File: src/rtl/gerenciador_requisicao.sv
// gerenciador_requisicao
// Front-end for the sequential calculation core. It takes one operand over a
// valid/ready handshake, starts the core, waits for completion under a
// watchdog, clears the core and hands the result (or a timeout error)
// downstream over a second valid/ready handshake. It also counts completed
// transactions.
module gerenciador_requisicao #(
    parameter int W       = 8,
    parameter int TIMEOUT = 16
) (
    input  logic             clk,
    input  logic             rst,
    input  logic             in_valid,
    output logic             in_ready,
    input  logic [W-1:0]     in_x,
    output logic [W-1:0]     x_calc,
    output logic             inicio,
    output logic             rst_calc,
    input  logic             pronto,
    input  logic [2*W-1:0]   resultado,
    output logic             out_valid,
    input  logic             out_ready,
    output logic [2*W-1:0]   out_dado,
    output logic             out_erro,
    output logic [7:0]       n_ops
);

    // Watchdog width is ceil(log2(TIMEOUT)), never below one bit.
    localparam int CW = (TIMEOUT > 1) ? $clog2(TIMEOUT) : 1;
    localparam logic [CW-1:0] CNT_LIM = CW'(TIMEOUT - 1);
    localparam logic [CW-1:0] CNT_UM  = CW'(1);

    typedef enum logic [2:0] {
        LIVRE   = 3'd0,
        PARTIDA = 3'd1,
        ESPERA  = 3'd2,
        LIMPA   = 3'd3,
        SAIDA   = 3'd4
    } estado_t;

    estado_t         state_r;
    logic [CW-1:0]   cnt_r;

    // Transaction sequencer: state, operand hold, watchdog, result capture and op count.
    always_ff @(posedge clk) begin
        if (rst) begin
            state_r  <= LIVRE;
            x_calc   <= {W{1'b0}};
            out_dado <= {(2*W){1'b0}};
            out_erro <= 1'b0;
            n_ops    <= 8'd0;
            cnt_r    <= {CW{1'b0}};
        end else begin
            case (state_r)
                LIVRE: begin
                    // A stale pronto from the core is deliberately ignored here.
                    if (in_valid) begin
                        x_calc  <= in_x;
                        state_r <= PARTIDA;
                    end
                end
                PARTIDA: begin
                    cnt_r   <= {CW{1'b0}};
                    state_r <= ESPERA;
                end
                ESPERA: begin
                    // pronto has priority over an expiring watchdog.
                    if (pronto) begin
                        out_dado <= resultado;
                        out_erro <= 1'b0;
                        state_r  <= LIMPA;
                    end else if (cnt_r == CNT_LIM) begin
                        out_dado <= {(2*W){1'b1}};
                        out_erro <= 1'b1;
                        state_r  <= LIMPA;
                    end else begin
                        cnt_r <= cnt_r + CNT_UM;
                    end
                end
                LIMPA: begin
                    n_ops   <= n_ops + 8'd1;
                    state_r <= SAIDA;
                end
                SAIDA: begin
                    if (out_ready) begin
                        state_r <= LIVRE;
                    end
                end
                default: begin
                    state_r <= LIVRE;
                end
            endcase
        end
    end

    // Handshake and core-control strobes decoded from state; rst also clears the core.
    always_comb begin
        in_ready  = 1'b0;
        inicio    = 1'b0;
        out_valid = 1'b0;
        case (state_r)
            LIVRE:   in_ready  = 1'b1;
            PARTIDA: inicio    = 1'b1;
            SAIDA:   out_valid = 1'b1;
            default: begin
                in_ready  = 1'b0;
                inicio    = 1'b0;
                out_valid = 1'b0;
            end
        endcase
        rst_calc = rst | (state_r == LIMPA);
    end

endmodule
File: config.mk
export PLATFORM = asap7
export DESIGN_NAME = gerenciador_requisicao
export DESIGN_NICKNAME = d
export VERILOG_FILES = /design/src/rtl/gerenciador_requisicao.sv
export SDC_FILE = /design/constraint.sdc
export NUM_CORES = 1
export LEC_CHECK = 0
export BUFFER_PORTS_ARGS = -buffer_cell BUFx4_ASAP7_75t_R
export CAP_MARGIN = 0
export CORE_MARGIN = 1.2
export CORE_UTILIZATION = 56
export CORNER = BC
export CTS_BUF_LIST = BUFx8_ASAP7_75t_R BUFx16f_ASAP7_75t_R
export DETAILED_ROUTE_END_ITERATION = 8
export PLACE_DENSITY_LB_ADDON = 0.25
export SLEW_MARGIN = 20
export SYNTH_ARGS = -nofsm -noshare
export SYNTH_HDL_FRONTEND = slang
export SYNTH_SLANG_ARGS = --single-unit
File: constraint.sdc
# times in ps, capacitances in fF
create_clock -name clk -period 430 [get_ports clk]
set_clock_uncertainty 15 [all_clocks]
set_input_delay 43 -clock clk [delete_from_list [all_inputs] [get_ports clk]]
set_output_delay 43 -clock clk [all_outputs]
set_load 0.5 [all_outputs]
==> flow_summary_export.csv, run 1 <==
group,metric,value,unit
clock_tree,ctsResizeCount,0,
logic_synthesis,syn_area_per_cell,0.1329,sq um
final_layout,n_antenna_cell,0,
pwr,comb_power_share,19.4,%
pwr,p_switching,82.58,uW
pwr,cell_internal_pwr,260.0,uW
clock_tree,cts_num_sinks,40,
clock_tree,clock_path_buffers,2,
global_route,gr-total-overflow,0,
pwr,p_leak,0.01990,uW
floorplan,die_w,9.306,um
logic_synthesis,ys_seq_area_share,43.67,%
pwr,seq_power_share,47.8,%
logic_synthesis,synth_nets,230,
logic_synthesis,yosysTopAreaCell,"DFFHQNx1",
global_route,grt_usage,6.998,%
pwr,p_clk_share,32.8,%
global_route,grt_pass1_vias,1865,
clock_tree,cts_buffers,5,
logic_synthesis,yosys-top-cells-area,"DFFHQNx1 44%, AOI221x1 12%, INVx1 9.2%",
logic_synthesis,syn_inst,201,
final_layout,area_delta_synth_final,29.86,%
floorplan,dieArea,86.60,sq um
global_route,grt_max_degree,28,
sta,fin_crit,229.9,ps
outcome,outcome,"complete, no violations",
floorplan,die_y,9.306,um
sta,fin_ws,200.1,ps
clock_tree,post_cts.repair.setup_buffers,0,
place,gp_congestion,0.4989,
route,postRouteWirelength,484,um
clock_tree,cts_max_level,2,
clock_tree,clock_latency,36,ps
hold_path,hold_path_class,"in -> reg",
setup_path,cp_data_arrival_time,172,ps
route,routedWlPerCell,1.556,um
logic_synthesis,async_flop_share,0,%
setup_path,cp.required,372,ps
clock_tree,cts_tree,"built",
logic_synthesis,synthFlopType,"DFFHQNx1",
logic_synthesis,ys_seq_elements,40,
sta,finalHoldViolations,0,
final_layout,final_layout_size_suffix_gt1_share,36.40,%
logic_synthesis,syn-cell-area,26.71,sq um
clock_tree,clk_pin_slew,13,ps
place,portBuffers,65,
sta,fmax,4.350,GHz
route,first_iter_violations,30,
floorplan,start_util,57.70,%
place,hpwl,367.9,um
logic_synthesis,synth_commonest_cells,"56 x INVx1, 40 x DFFHQNx1, 16 x AOI221x1, 10 x AO21x1",
setup_path,critPathMaxFanout,12,
place,pre_cts_ws,204.2,ps
route,via_per_inst,6.084,
sta,setup_tns,0,ps
route,drc_errors,0,
setup_path,critPathLaunchType,"flip-flop",
sta,finalSetupViolations,0,
setup_path,crit_type,"reg -> out",
sta,tightest_slew,112.4,ps
sta,rsz0062_at_grt,"no",
sta,slew_violations,0,
pwr,power.density,9878,nW/um^2
logic_synthesis,ys_types,32,
sta,relSlewSlack,64.87,%
setup_path,endpoint_kind,"output port",
clock_tree,root_buffer,"BUFx8",
clock_tree,holdBufCountCts,0,
route,via_count,1892,
pwr,ir_drop,2.572,mV
floorplan,rows,25,
route,firstDrtPassIters,3,
final_layout,num-nets-final,289,
route,ant_nets,0,
floorplan,ios,66,
logic_synthesis,ys.warnings.count,1,
floorplan,coreArea,46.29,sq um
run,maxCapViolCount,0,
logic_synthesis,synth_top_area_share,43.67,%
global_route,grt_pass1_wl,801,um
sta,fin_crit_sh,53.47,%
pwr,swShare,24.10,%
logic_synthesis,synth.most_common_cell,"INVx1",
## cell type report
| type | instances | area (sq um) |
|---|---|---|
| Fill cell | 235 | 11.61 |
| Multi-Input combinational cell | 91 | 11.23 |
| Clock buffer | 6 | 1.050 |
| Inverter | 57 | 2.537 |
| Timing Repair Buffer | 65 | 6.634 |
| Clock inverter | 2 | 0.1166 |
| Sequential cell | 40 | 11.66 |
| Tap cell | 50 | 1.458 |
## state kept, by name, summed over array words and instances, names as in the netlist
name and cells:
n_ops 8, cnt_r 4, state_r 3, x_calc 8, out_erro 1, out_dado 16
## kinds of logic (layout without fill, tap and decap cells)
family | Yosys count | in the layout | synth area share, %
AOI/OAI and AO/OA | 42 | 42 | 22.93
xor gates and xnor gates | 3 | 3 | 1.856
buffers and inverters | 70 | 130 | 14.30
DFF | 40 | 40 | 43.67
and+or+nand+nor | 46 | 46 | 17.25
## layer usage
metal | share of wire (%) | vias to the layer above | wire length (um) | global-route usage, %
M1 | - | 786 | - | -
M2 | 39 | 955 | 188 | 15.05
M3 | 46 | 110 | 225 | 13.34
M4 | 7.4 | 41 | 36 | 2.937
M5 | 6.8 | 0 | 33 | 2.863
M6 | 0 | 0 | 0 | 0
M7 | 0 | - | 0 | 0
## final timing paths
| path | startpoint | endpoint | slack (ps) | depth (start not counted) |
|---|---|---|---|---|
| max | state_r[1]$_SDFFE_PP0P_ | in_ready | 200 | 2 |
| max reg2reg | state_r[0]$_SDFFE_PP0P_ | out_dado[6]$_SDFFE_PP0P_ | 207 | 4 |
| min reg2reg | cnt_r[3]$_SDFFE_PP0P_ | cnt_r[3]$_SDFFE_PP0P_ | 26 | 1 |
| min | resultado[3] | out_dado[3]$_SDFFE_PP0P_ | 13 | 3 |
## metrics by stage
step	power [uW]	cells	area, sq um	util, %	hold WS, ps
after detailed placement	234.8	303	33.52	72.41	24.99
after CTS	344.2	311	34.69	74.93	12.67
after global placement	234.3	303	33.52	72.41	25.24
after floorplan	209.9	201	26.71	-	23.51
after global routing	351.7	311	34.69	74.93	11.53
final	342.6	311	34.69	74.93	13.08
## layout by cell type (no fill, tap or decap), drive strengths merged, types with 3 or more instances in the layout
cell    Yosys  final
NAND2       6      6
OA211       9      9
AND2        3      3
OR4         8      8
OR2         3      3
AND3        9      9
AOI221     16     16
INV        57     59
OR5         5      5
AO21       10     10
OR3         6      6
OAI21       3      3
DFFHQN     40     40
BUF        13     71
## worst max-delay path, cell delays in order (launching register included)
cell	delay (ps)
DFFHQNx1	62
AND3x1	43
BUFx4	28
## power groups by stage
stage	logic [uW]	clock network (uW)	registers, uW
2_1_floorplan	44.5	0	165
3_3_place_gp	66.1	0	168
3_5_place_dp	66.7	0	168
4_1_cts	67.0	113	164
5_1_grt	69.8	118	164
6_report	66.4	112	164
Power figures use the tool's default switching activity.
==> inputs of run 2 (changes only) <==
--- a/config.mk
+++ b/config.mk
@@ -5,10 +5,11 @@
 export SDC_FILE = /design/constraint.sdc
 export NUM_CORES = 1
 export LEC_CHECK = 0
+export ABC_AREA = 1
 export BUFFER_PORTS_ARGS = -buffer_cell BUFx4_ASAP7_75t_R
 export CAP_MARGIN = 0
 export CORE_MARGIN = 1.2
-export CORE_UTILIZATION = 56
+export CORE_UTILIZATION = 52
 export CORNER = BC
 export CTS_BUF_LIST = BUFx8_ASAP7_75t_R BUFx16f_ASAP7_75t_R
 export DETAILED_ROUTE_END_ITERATION = 8
==> constraint.sdc (replaced) <==
# times in ps, capacitances in fF
create_clock -name clk -period 236 [get_ports clk]
set_clock_uncertainty 15 [all_clocks]
set_input_delay 23.6 -clock clk [delete_from_list [all_inputs] [get_ports clk]]
set_output_delay 23.6 -clock clk [all_outputs]
set_load 0.5 [all_outputs]
==> flow_summary_export.csv, run 2 <==
group,metric,value,unit
sta,fmax,4.886,GHz
floorplan,rows,26,
setup_path,critPathLaunchType,"flip-flop",
setup_path,critPathMaxFanout,6,
logic_synthesis,ys_seq_area_share,42.71,%
place,place_area,34.70,sq um
setup_path,cp_data_arrival_time,166,ps
setup_path,slowest_stage,"DFFHQNx1",
logic_synthesis,synth.most_common_cell,"INVx1",
final_layout,num-nets-final,318,
sta,slew_violations,0,
logic_synthesis,yosys-top-cells-area,"DFFHQNx1 43%, OA21x2 13%, INVx1 7.0%",
floorplan,die_y,9.646,um
final_layout,design_area,36.52,sq um
clock_tree,cts_max_level,2,
place,portBuffers,65,
logic_synthesis,ys_seq_elements,40,
clock_tree,cts_tree,"built",
final_layout,largest_reg_flops,16,
floorplan,start_util,54.16,%
global_route,gr-total-overflow,0,
route,firstDrtPassIters,3,
setup_path,critPathTopFamily,"flip-flops",
place,placed_cells,325,
logic_synthesis,ys.warnings.count,1,
clock_tree,ctsResizeCount,0,
logic_synthesis,syn-cell-area,27.31,sq um
floorplan,ios,66,
final_layout,top_regs,"out_dado (16), n_ops (8), x_calc (8)",
logic_synthesis,synth_top_area_share,42.71,%
clock_tree,cts_num_sinks,40,
final_layout,final_layout_size_suffix_gt1_share,48.28,%
setup_path,cp_cell_sequence,"INVx1 > NOR2x1 > AO21x1 > BUFx4",
logic_synthesis,synthFlopType,"DFFHQNx1",
setup_path,max_stage_delay,50,ps
pwr,p_leak,0.02327,uW
sta,relSlewSlack,82.32,%
sta,fin_crit_sh,86.73,%
clock_tree,clock_latency,36,ps
floorplan,die_w,9.646,um
final_layout,area_delta_synth_final,33.74,%
clock_tree,root_buffer,"BUFx8",
route,postRouteWirelength,496,um
route,routedWlPerCell,1.450,um
logic_synthesis,async_flop_share,0,%
hold_path,hold_path_class,"in -> reg",
route,first_iter_violations,14,
floorplan,dieArea,93.05,sq um
floorplan,coreArea,50.42,sq um
logic_synthesis,synth_commonest_cells,"44 x INVx1, 40 x DFFHQNx1, 35 x OA21x2, 19 x NAND2x1, 13 x NOR2x1",
pwr,ir_drop,4.650,mV
clock_tree,clk_pin_slew,12,ps
logic_synthesis,ys_types,25,
pwr,power.density,18580,nW/um^2
logic_synthesis,syn_inst,215,
setup_path,critPathBufInv,2,
clock_tree,cts_buffers,5,
clock_tree,clock_path_buffers,2,
final_layout,stdcell_count,342,
final_layout,final_common_cell,"BUFx4",
final_layout,largest_register,"out_dado",
final_layout,layout_common_cells,"65 x BUFx4, 44 x INVx1, 40 x DFFHQNx1",
final_layout,fillers,274,
route,ant_nets,0,
setup_path,crit_type,"reg -> out",
logic_synthesis,yosysTopAreaCell,"DFFHQNx1",
sta,tightest_slew,56.57,ps
route,drc_errors,0,
final_layout,n_antenna_cell,0,
place,hpwl,382,um
global_route,grt_usage,6.965,%
sta,finalHoldViolations,0,
run,maxCapViolCount,0,
global_route,grt_pass1_vias,1915,
route,via_per_inst,5.728,
route,via_count,1959,
sta,rsz0062_at_grt,"no",
place,gp_congestion,0.5480,
sta,fin_crit,204.7,ps
setup_path,cp.required,197,ps
global_route,grt_pass1_wl,819,um
logic_synthesis,syn_area_per_cell,0.1270,sq um
sta,setup_tns,0,ps
logic_synthesis,synth_nets,244,
sta,finalSetupViolations,0,
outcome,outcome,"complete, no violations",
setup_path,endpoint_kind,"output port",
global_route,grt_max_degree,26,
[run 2: changes by cell type after synthesis, sizes merged, moves of 3 or more]
cell	before	now
AOI21	2	11
AOI221	16	0
BUF	13	9
INV	57	45
NAND2	6	21
NOR2	2	16
OA21	0	35
OR2	3	0
OR3	6	0
OR4	8	0
OR5	5	0
[run 2: what timing repair did]
| item | CTS | global route |
|---|---|---|
| hold buffers | 9 | 0 |
| setup buffers | 0 | 0 |
| hold endpoints to repair | 14 | 0 |
[run 2: cell type report]
type	count	area (sq um)	area share (%)
multi-input combinational	121	12.71	34.81
sequential	40	11.66	31.94
timing repair buffer	76	7.465	20.44
inverter	45	1.997	5.469
tap	52	1.516	4.152
clock buffer	6	1.050	2.874
clock inverter	2	0.1166	0.3194
[run 2: metal layers]
| layer | GRT usage, % | wire length (um) |
|---|---|---|
| M7 | 0 | 0 |
| M6 | 0 | 0 |
| M5 | 3.282 | 30 |
| M4 | 4.009 | 65 |
| M3 | 12.35 | 210 |
| M2 | 14.71 | 190 |
[run 2: stage by stage]
step           hold slack, ps  worst slack, ps  power, uW  util [%]
3_3_place_gp            23.17            43.16      477.7     68.83
4_1_cts                 2.364            31.00      683.0     72.44
2_1_floorplan           13.47            54.70      425.9         -
5_1_grt                 1.518            23.92      698.4     72.44
3_5_place_dp            22.59            41.25      478.4     68.83
6_report                2.291            31.32      678.6     72.44
[run 2: kinds of logic after synthesis]
| family | share of synthesized area [%] |
|---|---|
| DFF | 42.71 |
| AOI/OAI and AO/OA | 26.75 |
| and+or+nand+nor | 19.22 |
| buffers and inverters | 10.73 |
| xor gates and xnor gates | 0.5873 |
[run 2: worst reg2reg max path, delay by kind of cell (launching register included)]
kind,cells,stage delay [ps]
AOI/OAI and AO/OA,2,20
buffers and inverters,1,19
DFF,1,53
and+or+nand+nor,3,77
[run 2: power by group]
group          internal, uW  switching (uW)  total (uW)
logic                  96.6            71.6         168
clock network           118            88.2         206
registers               291            14.1         305
total                   505             174         679
[run 2: path summary, 6_finish.rpt]
kind                                              start                        to  slack [ps]  cells after the start
worst max-delay path            state_r[2]$_SDFFE_PP0P_                  rst_calc          31                      4
worst min-delay path                       resultado[7]  out_dado[7]$_SDFFE_PP0P_           2                      3
worst max register to register  state_r[1]$_SDFFE_PP0P_     n_ops[4]$_SDFFE_PP0P_          44                      6
worst min register to register    cnt_r[3]$_SDFFE_PP0P_     cnt_r[3]$_SDFFE_PP0P_          24                      1
==> inputs of run 3 (changes only) <==
--- a/config.mk
+++ b/config.mk
@@ -5,7 +5,7 @@
 export SDC_FILE = /design/constraint.sdc
 export NUM_CORES = 1
 export LEC_CHECK = 0
-export ABC_AREA = 1
+export ABC_AREA = 0
 export BUFFER_PORTS_ARGS = -buffer_cell BUFx4_ASAP7_75t_R
 export CAP_MARGIN = 0
 export CORE_MARGIN = 1.2
==> flow_summary_export.csv, run 3 (synthesis gave the netlist of run 1 again) <==
group,metric,value,unit
outcome,outcome,"complete, no violations",
run,maxCapViolCount,0,
clock_tree,cts_num_sinks,40,
place,portBuffers,65,
final_layout,largest_reg_flops,16,
pwr,power.density,16740,nW/um^2
route,via_per_inst,5.982,
global_route,grt_pass1_wl,841,um
setup_path,critPathLaunchType,"flip-flop",
final_layout,num-nets-final,316,
setup_path,critPathMaxFanout,7,
floorplan,rows,25,
route,firstDrtPassIters,2,
global_route,gr-total-overflow,0,
route,drc_errors,0,
final_layout,largest_register,"out_dado",
sta,fin_crit_sh,89.37,%
final_layout,final_layout_size_suffix_gt1_share,41.81,%
final_layout,n_antenna_cell,0,
route,ant_nets,0,
place,hpwl,369.4,um
pwr,p_leak,0.02100,uW
sta,fmax,4.741,GHz
floorplan,ios,66,
pwr,p_total,610.6,uW
clock_tree,clock_latency,36,ps
global_route,grt_pass1_vias,1938,
sta,slew_violations,0,
route,postRouteWirelength,520,um
final_layout,layout_common_cells,"65 x BUFx4, 57 x INVx1, 40 x DFFHQNx1",
setup_path,crit_type,"reg -> out",
sta,finalHoldViolations,0,
final_layout,register_area,11.66,sq um
route,first_iter_violations,40,
place,gp_congestion,0.5269,
floorplan,die_y,9.567,um
floorplan,start_util,55.94,%
clock_tree,cts_tree,"built",
floorplan,coreArea,47.75,sq um
clock_tree,clock_path_buffers,2,
sta,fin_crit,210.9,ps
final_layout,final_core_util,76.40,%
final_layout,top_regs,"out_dado (16), n_ops (8), x_calc (8)",
route,routedWlPerCell,1.543,um
global_route,grt_usage,7.192,%
floorplan,dieArea,91.53,sq um
final_layout,area_delta_synth_final,36.57,%
floorplan,die_w,9.567,um
sta,rsz0062_at_grt,"no",
hold_path,hold_path_class,"in -> reg",
final_layout,multi_input_area,11.23,sq um
clock_tree,root_buffer,"BUFx8",
clock_tree,clk_pin_slew,11,ps
final_layout,final_common_cell,"BUFx4",
sta,tightest_slew,93.41,ps
setup_path,cp_data_arrival_time,172,ps
sta,finalSetupViolations,0,
sta,relSlewSlack,70.81,%
route,via_count,2016,
global_route,grt_max_degree,28,
pwr,ir_drop,4.515,mV
setup_path,endpoint_kind,"output port",
clock_tree,cts_buffers,5,
sta,setup_tns,0,ps
setup_path,cp.required,197,ps
final_layout,fillers,243,
clock_tree,cts_max_level,2,
## run 3: worst max-delay path, stage by stage, from the launching register on
cell and delay [ps]:
DFFHQNx1 56, INVx4 12, OR3x1 33, NAND2x1 12
BUFx4 21
## run 3: worst paths after layout
kind,from,end,slack (ps),cells past startpoint
max,state_r[2]$_SDFFE_PP0P_,rst_calc,25,4
min,rst,state_r[2]$_SDFFE_PP0P_,3,2
max reg2reg,state_r[0]$_SDFFE_PP0P_,out_dado[13]$_SDFFE_PP0P_,30,5
min reg2reg,cnt_r[3]$_SDFFE_PP0P_,cnt_r[3]$_SDFFE_PP0P_,26,1
## run 3: report_power, final
| part | internal (uW) | switching (uW) | total, uW |
|---|---|---|---|
| clock network | 98.4 | 82.5 | 181 |
| logic | 79.3 | 51.6 | 131 |
| registers | 285 | 14.1 | 299 |
## run 3: cell type report
type	count	area share, %
clock buffers	5	2.398
clock inverters	2	0.2798
inverters	57	6.954
multi-input cells	91	30.78
flip-flops and latches	40	31.97
well taps	50	3.997
repair buffers	92	23.62
## run 3: layer usage
layer,global-route usage (%),vias to the layer above,wire (um)
M1,-,839,-
M2,15.65,1023,201
M3,13.20,113,226
M4,2.922,41,55
M5,3.466,0,37
M6,0,0,0
M7,0,-,0
## run 3: per-stage QoR
stage | setup slack, ps | hold WS, ps | area, sq um | std cells
after CTS | 25.67 | 0.3461 | 36.48 | 337
after global routing | 21.02 | 0.7653 | 36.48 | 337
after floorplan | 47.42 | 13.50 | 26.71 | 201
after detailed placement | 36.05 | 25.36 | 33.61 | 304
after global placement | 39.79 | 25.26 | 33.61 | 304
final | 25.09 | 2.925 | 36.48 | 337
## run 3: timing repair
action,CTS,global route
resized for setup,0,0
hold buffers,26,0
endpoints found under the hold margin,26,0
setup buffers,0,0
